### config.mk
export PLATFORM = asap7
export DESIGN_NAME = wts_slot_interface_flat
export DESIGN_NICKNAME = d
export VERILOG_FILES = /design/src/rtl/wts_slot_interface_pkg.sv /design/src/rtl/wts_slot_interface_if.sv /design/src/rtl/wts_slot_interface_sync_edge.sv /design/src/rtl/wts_slot_interface.sv /design/src/flat_wrapper.sv
export SDC_FILE = /design/constraint.sdc
export NUM_CORES = 1
export LEC_CHECK = 0
export BUFFER_PORTS_ARGS = -buffer_cell BUFx2_ASAP7_75t_R
export CAP_MARGIN = 10
export CORE_MARGIN = 2
export CORE_UTILIZATION = 45
export CORNER = WC
export CTS_BUF_LIST = BUFx4_ASAP7_75t_R
export DETAILED_ROUTE_END_ITERATION = 8
export GPL_ROUTABILITY_DRIVEN = 0
export PLACE_DENSITY = 0.71
export SYNTH_ARGS = -nofsm -noshare
export SYNTH_HDL_FRONTEND = slang
export SYNTH_SLANG_ARGS = --single-unit
export TNS_END_PERCENT = 20
### constraint.sdc
# times in ps, capacitances in fF
create_clock -name clk -period 418 [get_ports clk]
set_clock_uncertainty 15 [all_clocks]
set_input_delay 41.8 -clock clk [delete_from_list [all_inputs] [get_ports clk]]
set_output_delay 41.8 -clock clk [all_outputs]
set_load 0.5 [all_outputs]
### src/rtl/wts_slot_interface_pkg.sv
// Shared definitions for the wave table sound slot front end.
// Holds the register-select encoding, the address window base/mask pairs
// used by the mapper and window decoders, and the bank register reset values.
package wts_pkg;

  typedef enum logic [1:0] {
    SEL_SCC  = 2'd0,
    SEL_SCCI = 2'd1,
    SEL_WTS  = 2'd2
  } reg_sel_t;

  // Register windows
  localparam logic [15:0] SCC_BASE  = 16'h9800;
  localparam logic [15:0] SCC_MASK  = 16'hFF00;
  localparam logic [15:0] SCCI_BASE = 16'hB800;
  localparam logic [15:0] SCCI_MASK = 16'hFF00;
  localparam logic [15:0] WTS_BASE  = 16'hA000;
  localparam logic [15:0] WTS_MASK  = 16'hF000;

  // Mapper registers: BFFE/BFFF is the mode register; within 4000-BFFF an
  // address with A12:A11 = 2'b10 (x000-x7FF of an odd 4K page) is a bank write.
  localparam logic [15:0] MODE_BASE = 16'hBFFE;
  localparam logic [15:0] MODE_MASK = 16'hFFFE;
  localparam logic [15:0] BANK_BASE = 16'h1000;
  localparam logic [15:0] BANK_MASK = 16'h1800;

  localparam logic [3:0][7:0] BANK_RST = {8'h03, 8'h02, 8'h01, 8'h00};

  function automatic logic addr_match(input logic [15:0] a,
                                      input logic [15:0] base,
                                      input logic [15:0] mask);
    return (a & mask) == base;
  endfunction

  // 8K page 4000/6000/8000/A000 maps to bank 0/1/2/3.
  function automatic logic [1:0] bank_idx(input logic [1:0] a14_13);
    return a14_13 ^ 2'b10;
  endfunction

endpackage

### src/rtl/wts_slot_interface_if.sv
// MSX cartridge slot bus as seen by the wave table sound core.
// master : the slot/host side (drives address, data in and strobes)
// slave  : the cartridge front end (drives read data and bus enable)
interface wts_slot_if;
  logic [15:0] slot_a;
  logic [7:0]  slot_d_in;
  logic [7:0]  slot_d_out;
  logic        slot_d_oe;
  logic        slot_nsltsl;
  logic        slot_nmerq;
  logic        slot_nrd;
  logic        slot_nwr;

  modport master (
    output slot_a, slot_d_in, slot_nsltsl, slot_nmerq, slot_nrd, slot_nwr,
    input  slot_d_out, slot_d_oe
  );

  modport slave (
    input  slot_a, slot_d_in, slot_nsltsl, slot_nmerq, slot_nrd, slot_nwr,
    output slot_d_out, slot_d_oe
  );
endinterface

### src/rtl/wts_slot_interface_sync_edge.sv
// Synchroniser and falling-edge detector for one active-low slot strobe.
// Ports:
//   clk, rst_n : system clock, asynchronous active-low reset
//   pin        : raw asynchronous strobe
//   level      : synchronised strobe (1 = deasserted)
//   fall       : one-cycle pulse on a synchronised high-to-low transition
// After reset the strobe reads as deasserted until it has been seen high,
// so a strobe held low across reset never produces an edge for that cycle.
module wts_sync_edge #(
  parameter int SYNC_STAGES = 2
) (
  input  logic clk,
  input  logic rst_n,
  input  logic pin,
  output logic level,
  output logic fall
);

  logic [SYNC_STAGES-1:0] chain;
  logic                   prev;
  logic                   armed;

  always_ff @(posedge clk or negedge rst_n) begin
    if (!rst_n) begin
      chain <= '0;
      prev  <= 1'b0;
      armed <= 1'b0;
    end else begin
      chain <= {chain[SYNC_STAGES-2:0], pin};
      prev  <= chain[SYNC_STAGES-1];
      armed <= armed | chain[SYNC_STAGES-1];
    end
  end

  assign level = chain[SYNC_STAGES-1] | ~armed;
  assign fall  = armed & prev & ~chain[SYNC_STAGES-1];

endmodule

### src/rtl/wts_slot_interface.sv
// MSX cartridge slot front end for the wave table sound core.
// Synchronises the slot strobes, implements the Konami SCC mapper (four bank
// registers and a mode register), and turns slot accesses to the SCC, SCC-I
// and WTS windows into single-cycle register requests. Other reads in
// 4000-BFFF select the external ROM through the bank registers.
// Ports:
//   clk          system clock
//   slot_nreset  asynchronous active-low reset
//   slot         slot bus (wts_slot_if.slave)
//   reg_wr/rd    one-cycle register write/read request
//   reg_sel      0=SCC 1=SCC-I 2=WTS
//   reg_a        register offset (addr[11:0]); reg_wdata latched write data
//   reg_rdata    register read data, returned on slot_d_out
//   mem_ncs      external ROM chip select (active-low); mem_a ROM A20..A13
// Build option: WTS_EXT_MODE_EN enables the WTS window and mode bit 6; when
// undefined mode bit 6 always reads 0 and A000-AFFF is plain ROM.
module wts_slot_interface
  import wts_pkg::*;
#(
  parameter int SYNC_STAGES = 2
) (
  input  logic        clk,
  input  logic        slot_nreset,
  wts_slot_if.slave   slot,
  output logic        reg_wr,
  output logic        reg_rd,
  output logic [1:0]  reg_sel,
  output logic [11:0] reg_a,
  output logic [7:0]  reg_wdata,
  input  logic [7:0]  reg_rdata,
  output logic        mem_ncs,
  output logic [7:0]  mem_a
);

  logic       sltsl_lvl, merq_lvl, nrd_lvl, nwr_lvl;
  logic       sltsl_fall_p0, merq_fall_p0, rd_fall_p0, wr_fall_p0;
  logic [7:0] bank [4];
  logic [7:0] mode_reg;
  reg_sel_t   sel_q;
  logic       ff_oe;

  wts_sync_edge #(.SYNC_STAGES(SYNC_STAGES)) u_sync_sltsl (
    .clk(clk), .rst_n(slot_nreset), .pin(slot.slot_nsltsl),
    .level(sltsl_lvl), .fall(sltsl_fall_p0));
  wts_sync_edge #(.SYNC_STAGES(SYNC_STAGES)) u_sync_merq (
    .clk(clk), .rst_n(slot_nreset), .pin(slot.slot_nmerq),
    .level(merq_lvl), .fall(merq_fall_p0));
  wts_sync_edge #(.SYNC_STAGES(SYNC_STAGES)) u_sync_rd (
    .clk(clk), .rst_n(slot_nreset), .pin(slot.slot_nrd),
    .level(nrd_lvl), .fall(rd_fall_p0));
  wts_sync_edge #(.SYNC_STAGES(SYNC_STAGES)) u_sync_wr (
    .clk(clk), .rst_n(slot_nreset), .pin(slot.slot_nwr),
    .level(nwr_lvl), .fall(wr_fall_p0));

  // Slot-select and memory-request edges carry no meaning of their own.
  logic unused_sink;
  assign unused_sink = &{1'b0, sltsl_fall_p0, merq_fall_p0};

  // ---- stage p0: decode from synchronised strobes and current mapper state
  logic       active;
  logic       in_rom, bank_hit, mode_hit;
  logic       scc_hit, scci_hit, wts_hit, win_hit;
  reg_sel_t   win_sel;
  logic       wr_go_p0, rd_go_p0, rom_rd_p0;
  logic [1:0] page_bank;

  assign active    = ~sltsl_lvl & ~merq_lvl;
  assign in_rom    = slot.slot_a[15] ^ slot.slot_a[14];
  assign bank_hit  = in_rom & addr_match(slot.slot_a, BANK_BASE, BANK_MASK);
  assign mode_hit  = addr_match(slot.slot_a, MODE_BASE, MODE_MASK);
  assign page_bank = bank_idx(slot.slot_a[14:13]);

  always_comb begin
    scc_hit  = ~mode_reg[5] & (bank[2][5:0] == 6'h3F)
             & addr_match(slot.slot_a, SCC_BASE, SCC_MASK);
    scci_hit = mode_reg[5] & bank[3][7]
             & addr_match(slot.slot_a, SCCI_BASE, SCCI_MASK);
`ifdef WTS_EXT_MODE_EN
    wts_hit  = mode_reg[6] & bank[3][7]
             & addr_match(slot.slot_a, WTS_BASE, WTS_MASK);
`else
    wts_hit  = 1'b0;
`endif
    win_hit  = scc_hit | scci_hit | wts_hit;
    win_sel  = SEL_SCC;
    if (wts_hit)       win_sel = SEL_WTS;
    else if (scci_hit) win_sel = SEL_SCCI;
  end

  // A write edge in the same cycle as a read edge suppresses the read.
  assign wr_go_p0  = active & wr_fall_p0;
  assign rd_go_p0  = active & rd_fall_p0 & ~wr_fall_p0;
  assign rom_rd_p0 = active & ~nrd_lvl & in_rom & ~win_hit;

  // ---- stage p1: registered requests, mapper updates and ROM select
  always_ff @(posedge clk or negedge slot_nreset) begin
    if (!slot_nreset) begin
      for (int i = 0; i < 4; i++) bank[i] <= BANK_RST[i];
      mode_reg  <= 8'h00;
      reg_wr    <= 1'b0;
      reg_rd    <= 1'b0;
      sel_q     <= SEL_SCC;
      reg_a     <= 12'h000;
      reg_wdata <= 8'h00;
      ff_oe     <= 1'b0;
      mem_ncs   <= 1'b1;
      mem_a     <= 8'h00;
    end else begin
      reg_wr <= 1'b0;
      reg_rd <= 1'b0;
      if (wr_go_p0) begin
        if (mode_hit) begin
`ifdef WTS_EXT_MODE_EN
          mode_reg <= slot.slot_d_in;
`else
          mode_reg <= slot.slot_d_in & 8'hBF;
`endif
        end else if (bank_hit) begin
          bank[page_bank] <= slot.slot_d_in;
        end else if (win_hit) begin
          reg_wr    <= 1'b1;
          sel_q     <= win_sel;
          reg_a     <= slot.slot_a[11:0];
          reg_wdata <= slot.slot_d_in;
        end
      end else if (rd_go_p0 && win_hit) begin
        reg_rd <= 1'b1;
        sel_q  <= win_sel;
        reg_a  <= slot.slot_a[11:0];
        ff_oe  <= 1'b1;
      end else if (nrd_lvl) begin
        ff_oe <= 1'b0;
      end
      mem_ncs <= ~rom_rd_p0;
      if (rom_rd_p0) mem_a <= bank[page_bank];
    end
  end

  assign reg_sel         = sel_q;
  assign slot.slot_d_out = reg_rdata;
  // Raw pins gate the drive so the bus is released as soon as the strobe rises.
  assign slot.slot_d_oe  = ff_oe & ~slot.slot_nrd & ~slot.slot_nsltsl;

endmodule

### src/flat_wrapper.sv
// flat-port wrapper written by rule: the top's interface ports become plain ports
module wts_slot_interface_flat import wts_pkg::*;
#(
  parameter int SYNC_STAGES = 2
)
  (clk, slot_nreset, reg_wr, reg_rd, reg_sel, reg_a, reg_wdata, reg_rdata, mem_ncs, mem_a, slot_slot_a, slot_slot_d_in, slot_slot_nsltsl, slot_slot_nmerq, slot_slot_nrd, slot_slot_nwr, slot_slot_d_out, slot_slot_d_oe);
  wts_slot_if slot_i ();
  input  logic clk;
  input  logic slot_nreset;
  output logic reg_wr;
  output logic reg_rd;
  output logic [1:0] reg_sel;
  output logic [11:0] reg_a;
  output logic [7:0] reg_wdata;
  input  logic [7:0] reg_rdata;
  output logic mem_ncs;
  output logic [7:0] mem_a;
  input wire logic [$bits(slot_i.slot_a)-1:0] slot_slot_a;
  input wire logic [$bits(slot_i.slot_d_in)-1:0] slot_slot_d_in;
  input wire logic [$bits(slot_i.slot_nsltsl)-1:0] slot_slot_nsltsl;
  input wire logic [$bits(slot_i.slot_nmerq)-1:0] slot_slot_nmerq;
  input wire logic [$bits(slot_i.slot_nrd)-1:0] slot_slot_nrd;
  input wire logic [$bits(slot_i.slot_nwr)-1:0] slot_slot_nwr;
  output wire logic [$bits(slot_i.slot_d_out)-1:0] slot_slot_d_out;
  output wire logic [$bits(slot_i.slot_d_oe)-1:0] slot_slot_d_oe;
  assign slot_i.slot_a = slot_slot_a;
  assign slot_i.slot_d_in = slot_slot_d_in;
  assign slot_i.slot_nsltsl = slot_slot_nsltsl;
  assign slot_i.slot_nmerq = slot_slot_nmerq;
  assign slot_i.slot_nrd = slot_slot_nrd;
  assign slot_i.slot_nwr = slot_slot_nwr;
  assign slot_slot_d_out = slot_i.slot_d_out;
  assign slot_slot_d_oe = slot_i.slot_d_oe;
  wts_slot_interface #(.SYNC_STAGES(SYNC_STAGES)) u_core (.clk(clk), .slot_nreset(slot_nreset), .slot(slot_i), .reg_wr(reg_wr), .reg_rd(reg_rd), .reg_sel(reg_sel), .reg_a(reg_a), .reg_wdata(reg_wdata), .reg_rdata(reg_rdata), .mem_ncs(mem_ncs), .mem_a(mem_a));
endmodule
==> summary.md, run 1 <==
| Metric | Value |
|---|---|
| Detailed-route via count | 4149 |
| DR iter-0 viols | 56 |
| Area grow syn2layout | 31.3% |
| DRC viols | 0 |
| DR vias/cell | 6.14 |
| Synth Cell Area | 55.5 sq um |
| Fin crit period | 458 ps |
| Hold Path Class | input pin to flip-flop |
| HPWL Detailed | 897 microns |
| 1st-pass router iterations | 3 |
| Total wire length | 1230 microns |
| Diode count | 0 |
| Number of cells produced by synthesis | 364 |
| Die height | 15.1 microns |
| Fin util | 61.3% |
| CTS tree | done |
| DR WL/cell | 1.81 microns |
| Synthesized flop and latch total | 80 |
| Worst vdd ir | 2.15 mV |
| Worst-margin pin slew | 195 ps |
| Share of layout cells above drive strength 1 | 43.6% |
| Total power | 0.000320 W |
| Clock tree sinks | 80 |
| Sequential share of the synthesized area | 54.6% |
| Max-Cap Viols | 0 |
| Hold Crit Start | slot_slot_d_in[5] |
| Die Area | 228 sq um |
| DIE WIDTH | 15.1 microns |
| RSZ-0062 raised after global routing | true |
| Initial Utilization | 46.7% |
| Final setup vio count | 57 |
| PortBufs | 62 |
| Reg2reg start | u_core.u_sync_merq.armed |
| FP Rows | 40 |
| Worst skew pair latency | 94 ps |
| Setup Slack @ Placement | -33.9 ps |
| I/O pin count | 80 |
| Total track usage | 6.60% |
| Synth cell types | 28 |
| Status | complete, but fails checks |
| Largest registers | u_core.bank: 32 flops, u_core.reg_a: 12 flops |
| Fin nets | 630 |
| Largest Register | u_core.bank |
| Clock-pin slew on the worst setup and hold paths | 37 ps |
| Period utilization | 110% |
| Core area | 119 sq um |
| Failing checks | setup timing |
| Largest net degree at the start of global routing | 28 |
| CTS H-tree lvls | 3 |
| CP Launch Point | u_core.u_sync_merq.armed |
| Crit path max fanout | 15 |
| CTS Buf Count | 9 |
| Non-filler instance count after layout | 676 |
| Final hold vios | 0 |
| Pwr Density | 4390 nW/um^2 |
| Final Max Tran Viols | 0 |
| First-pass GRT wire length | 1950 microns |
| Setup crit end kind | flip-flop |
| Max clock buf depth | 2 |
| Max reg flops | 32 |
| Vias in the first global route | 3885 |
| Relative slew slack | 39.1% |
| DP Cell Count | 606 |
| Peak Freq | 2.18 GHz |
| Routed Antenna Nets | 0 |
| Startpoint Class | flip-flop |
| Worst Setup Path Type | flip-flop to flip-flop |
| Final worst slack | -40.0 ps |
| Worst Path Arrival | 507 ps |
| Buffer type at the clock tree root | BUFx4 |
| Congestion Overflow GR | 0 |
| Mean Syn Cell Area | 0.152 sq um |
| Synth Warn # | 1 |
| Final TNS setup | -1251 ps |
| Required time of the worst setup path | 467 ps |
| Leak | 777 nW |
-- final cells by class --
cell class / instances / area [sq um]
well taps: 80 / 2.33
repair buffers: 164 / 12.6
clock inverters: 5 / 0.321
multi-input cells: 203 / 20.4
flip-flops and latches: 80 / 30.3
inverters: 53 / 2.32
clock buffers: 10 / 1.02
tie cells: 81 / 3.54
fillers: 618 / 46.1
-- through the flow --
step | hold slack [ps] | cell area [sq um]
final | 6.22 | 72.9
after CTS | 0.0350 | 72.4
after detailed placement | 33.8 | 67.1
after global routing | 1.36 | 72.9
after global placement | 33.8 | 67.1
after floorplan | -16.0 | 59.3
-- where the power goes --
part,switching (W),leakage (nW),internal [W],total (W)
sequential,0.00000527,218,0.000157,0.000162
clock,0.0000581,20.7,0.0000367,0.0000947
combinational,0.0000292,538,0.0000331,0.0000629
total,0.0000926,777,0.000227,0.000320
-- kinds of logic (layout without fill, tap and decap cells) --
logic type	count (synthesis)	count (layout)	synth area share (%)
buf+inv	80	232	9.48
compound gates	95	96	17.4
simple gates	106	106	18.0
flops	80	80	54.6
other cells	2	81	0.158
xor+xnor	1	1	0.289
-- synthesized netlist by cell type --
cell type	number	area, sq um
AND2x2	4	0.350
AND3x1	3	0.262
AND4x1	10	1.02
AO21x1	26	2.27
AO221x2	1	0.160
AOI21x1	3	0.350
BUFx12f	3	0.787
BUFx2	16	1.17
BUFx3	3	0.262
BUFx6f	5	0.729
DFFASRHQNx1	80	30.3
INVx1	53	2.32
NAND2x1	54	4.72
NAND2x2	1	0.146
NAND3x1	2	0.321
NOR2x1	4	0.350
NOR3x1	2	0.321
OA211x2	8	0.933
OA21x2	49	5.00
OAI21x1	7	0.816
OAI22x1	1	0.146
OR2x2	10	0.875
OR3x1	4	0.350
OR4x1	9	0.919
OR5x1	3	0.350
TIEHIx1	1	0.0437
TIELOx1	1	0.0437
XNOR2x2	1	0.160
-- per-layer routing --
| metal | global-route usage [%] | vias up | routed length (microns) |
|---|---|---|---|
| M7 | 0 | - | 0 |
| M2 | 14.5 | 2287 | 451 |
| M4 | 2.42 | 50 | 123 |
| M6 | 0 | 0 | 0 |
| M5 | 2.04 | 0 | 45 |
| M3 | 13.3 | 258 | 606 |
| M1 | - | 1554 | - |
-- path summary, 6_finish.rpt --
kind	depth (start not counted)	slack (ps)	end
worst max register to register	6	-40	u_core.bank[29]
worst max-delay path	6	-40	u_core.bank[29]
min in group asynchronous	5	34	u_core.reg_a[1]
worst min-delay path	3	6	u_core.bank[13]
max in group asynchronous	5	264	u_core.bank[23]
worst min register to register	1	50	u_core.u_sync_rd.chain[1]
-- layout by cell type (no fill, tap or decap) --
cell,netlist,routed
OAI22x1,1,1
XNOR2x2,1,1
NAND2x2,1,5
NAND2x1,54,50
OA211x2,8,8
AND2x2,4,3
BUFx5,0,1
DFFASRHQNx1,80,80
OR4x1,9,9
TIEHIx1,1,80
AO21x2,0,1
AO21x1,26,25
BUFx6f,5,7
NAND3x2,0,1
AND4x1,10,10
BUFx3,3,6
NOR2x1,4,4
OR3x1,4,4
AND3x1,3,3
OR2x2,10,10
TIELOx1,1,1
OAI21x1,7,7
AND2x4,0,1
INVx3,0,2
AOI21x1,3,3
OR5x1,3,3
NOR3x1,2,2
INVx2,0,3
BUFx2,16,150
NAND3x1,2,1
INVx1,53,53
AO221x2,1,2
OA21x2,49,49
BUFx4,0,10
-- repair_timing --
action / in CTS / in global routing
hold buffers: 45 / 5
setup buffers: 3 / 1
hold endpoints to repair: 84 / 15
gates resized for setup: 5 / 2
pin swaps: 10 / 7
gates cloned: 1 / 0
endpoints found under the setup margin: 63 / 61
-- critical path, stage by stage, from the launching register on --
cell,delay (ps)
DFFASRHQNx1,98
OR2x2,46
OR5x1,94
OR4x1,72
BUFx6f,40
NAND2x1,22
OA21x2,34
(Power assumes the default switching activity.)
==> run 2: changes to the inputs <==
--- a/config.mk
+++ b/config.mk
@@ -8,12 +8,11 @@
 export BUFFER_PORTS_ARGS = -buffer_cell BUFx2_ASAP7_75t_R
 export CAP_MARGIN = 10
 export CORE_MARGIN = 2
-export CORE_UTILIZATION = 45
+export CORE_UTILIZATION = 40
 export CORNER = WC
 export CTS_BUF_LIST = BUFx4_ASAP7_75t_R
 export DETAILED_ROUTE_END_ITERATION = 8
 export GPL_ROUTABILITY_DRIVEN = 0
-export PLACE_DENSITY = 0.71
 export SYNTH_ARGS = -nofsm -noshare
 export SYNTH_HDL_FRONTEND = slang
 export SYNTH_SLANG_ARGS = --single-unit
==> run 2 against run 1 <==
  * The flow still finishes with violations (setup timing)
  * Routed wire length up 3.5%
  * Total power up 0.62%
  * Largest power group unchanged
  * Combinational power up 1%
  * Critical path type unchanged
==> summary.md, run 2 (synthesis results as in run 1) <==
| Metric | Value |
|---|---|
| Status | complete, but fails checks |
| Failing checks | setup timing |
| CTS Buf Count | 9 (unchanged) |
| Max reg flops | 32 (unchanged) |
| DR WL/cell | 1.84 microns (+1.6%) |
| Fin util | 54.2% (-7.1 points) |
| Combinational share of power | 19.8% (about the same) |
| CTS H-tree lvls | 3 (unchanged) |
| Die Area | 249 sq um (+9.1%) |
| Largest net degree at the start of global routing | 30 (+7.1%) |
| Core area | 136 sq um (+14%) |
| Initial Utilization | 40.8% (-5.9 points) |
| Slowest-stage cell, CP | DFFASRHQNx1 |
| Internal | 0.000225 W (-0.60%) |
| DIE WIDTH | 15.8 microns (+4.5%) |
| Filler Cell Count | 773 (+25%) |
| Largest registers | u_core.bank: 32 flops, u_core.reg_a: 12 flops |
| Fin nets | 636 (+0.95%) |
| FP Rows | 43 (+7.5%) |
| Commonest non-fill, non-tap cells in the layout | BUFx2 (153), DFFASRHQNx1 (80), TIEHIx1 (80), INVx1 (53), NAND2x1 (50) |
| Hold Path Sink | u_core.reg_wdata[6] |
| CTS tree | done |
| Diode count | 0 (unchanged) |
| Vias in the first global route | 3798 (-2.2%) |
| Reg2reg start | u_core.u_sync_merq.armed |
| Busiest layer in global routing | M2 |
| Peak Freq | 2.24 GHz (+2.4%) |
| Setup Slack @ Placement | -35.0 ps (-1.13 ps) |
| First-pass GRT wire length | 1990 microns (+1.7%) |
| Worst Path Arrival | 497 ps (-10 ps) |
| Worst r2r path cells | 6 (unchanged) |
| Detailed-route via count | 4057 (-2.2%) |
| Routed Antenna Nets | 0 (unchanged) |
| Hold path depth | 4 (+1) |
| Final setup vio count | 61 (+7.0%) |
| Area grow syn2layout | 32.8% |
| Pwr Density | 4370 nW/um^2 (-0.48%) |
| Hold Crit Start | slot_slot_d_in[6] |
| Buffer type at the clock tree root | BUFx4 |
| Period utilization | 107% (-2.6 points) |
| P_sw | 0.0000959 W (+3.6%) |
| RSZ-0062 raised after global routing | true |
| DRC viols | 0 (unchanged) |
| Reg2Reg Setup Slack | -29 ps (+11 ps) |
| Leak | 791 nW (+1.8%) |
| Total wire length | 1270 microns (+3.5%) |
| Worst skew pair latency | 93 ps (about the same) |
| Crit path max fanout | 13 (-2) |
| Total track usage | 6.28% (-0.32 points) |
| Worst Setup Path Type | flip-flop to flip-flop |
| Reg-to-Reg End | u_core.bank[23] |
| Startpoint Class | flip-flop |
| PortBufs | 62 (unchanged) |
| Total power | 0.000322 W (+0.62%) |
| 1st-pass router iterations | 4 (+1) |
| Setup crit end kind | flip-flop |
| HPWL Detailed | 904 microns (+0.78%) |
| Final hold vios | 0 (unchanged) |
| Worst vdd ir | 1.90 mV (-12%) |
| Final worst slack | -29.3 ps (+10.7 ps) |
| DR vias/cell | 5.89 (-4.1%) |
| Clock tree sinks | 80 (unchanged) |
| Switching Share | 29.8% (+0.86 points) |
| Required time of the worst setup path | 468 ps (about the same) |
| Max stage delay on crit path | 99 ps (about the same) |
| Hold Path Class | input pin to flip-flop |
| Clock-pin slew on the worst setup and hold paths | 39 ps (+2 ps) |
| DR iter-0 viols | 84 (+50%) |
| I/O pin count | 80 (unchanged) |
| Clock power share | 29.9% (+0.3 points) |
| GR Layer Usage M2 | 14.0% (-0.44 points) |
| Final Max Tran Viols | 0 (unchanged) |
| Seq pwr share | 50.4% (-0.3 points) |
| Final TNS setup | -908 ps (+343 ps) |
| Largest Register | u_core.bank |
| Commonest non-fill, non-tap cell in the layout | BUFx2 |
| M4 Track Usage GR | 2.06% (-0.36 points) |
| M3 Use GR | 12.1% (-1.1 points) |
| Congestion Overflow GR | 0 (unchanged) |
| Relative slew slack | 36.1% (-3.0 points) |
| Fin crit period | 447 ps (-10.7 ps) |
| Fin Hold WS | 4.56 ps (-1.66 ps) |
| Max-Cap Viols | 0 (unchanged) |
| Worst-margin pin slew | 204 ps (+9.65 ps) |
| Max clock buf depth | 2 (unchanged) |
| Crit path cell chain | OR2x2, OR5x2, OR4x1, BUFx6f, NAND2x1, OA21x2 |
| Share of layout cells above drive strength 1 | 44.3% (+0.65 points) |
| Die height | 15.8 microns (+4.5%) |
==> run 2: changes by cell type in the layout (fill, tap and decap cells not counted) <==
cell | previous run | this run
BUFx2 | 150 | 153
BUFx6f | 7 | 9
INVx3 | 2 | 4
AND2x2 | 3 | 4
AND2x4 | 1 | 0
BUFx4 | 10 | 9
OR5x2 | 0 | 1
==> run 2: metal layers <==
layer	share of wire, %	wire (microns)	up-vias
M7	0	0	-
M6	0	0	0
M5	4.6	58	4
M4	10	127	52
M3	48	603	214
M2	38	480	2216
M1	-	-	1571
==> run 2: layout make-up <==
class / instances / area [sq um] / area share (%)
Multi-Input combinational cell: 204 / 20.5 / 27.8
Clock buffer: 9 / 0.919 / 1.25
Inverter: 53 / 2.32 / 3.15
Tie cell: 81 / 3.54 / 4.81
Clock inverter: 7 / 0.467 / 0.633
Tap cell: 86 / 2.51 / 3.40
Sequential cell: 80 / 30.3 / 41.2
Timing Repair Buffer: 169 / 13.1 / 17.8
==> run 2: metrics by stage <==
stage | instances | cell area [sq um]
5_1_grt | 689 | 73.7
3_3_place_gp | 611 | 67.4
6_report | 689 | 73.7
4_1_cts | 683 | 73.2
2_1_floorplan | 443 | 59.3
3_5_place_dp | 611 | 67.4
==> run 2: what timing repair did <==
action / in CTS / in global routing
gates resized for setup: 5 / 1
hold endpoints to repair: 86 / 7
pin swaps: 11 / 11
endpoints found under the setup margin: 64 / 65
gates cloned: 2 / 0
setup buffers: 4 / 3
hold buffers: 50 / 3
==> run 2: power by group through the flow <==
stage	Combinational, W	Sequential, W	Clock [W]
2_1_floorplan	0.0000367	0.000166	0
4_1_cts	0.0000637	0.000162	0.0000980
3_5_place_dp	0.0000566	0.000166	0
3_3_place_gp	0.0000560	0.000166	0
5_1_grt	0.0000678	0.000163	0.000103
6_report	0.0000636	0.000162	0.0000962
==> run 2: how the worst max path moves through the flow <==
stage                 endpoint                     start  cells after the start  slack (ps)
2_1_floorplan  u_core.bank[18]  u_core.u_sync_merq.armed                      8         -41
3_3_place_gp   u_core.reg_a[7]  u_core.u_sync_merq.armed                      5         -28
3_5_place_dp   u_core.reg_a[1]  u_core.u_sync_merq.armed                      6         -35
4_1_cts        u_core.bank[22]  u_core.u_sync_merq.armed                      6         -33
5_1_grt        u_core.bank[23]  u_core.u_sync_merq.armed                      6         -42
6_report       u_core.bank[23]  u_core.u_sync_merq.armed                      6         -29
==> run 2: critical path: cells and delay by family, from the launching register on <==
kind	cells	cell delay [ps]
buf+inv	1	42
compound gates	1	34
simple gates	4	225
flops	1	99
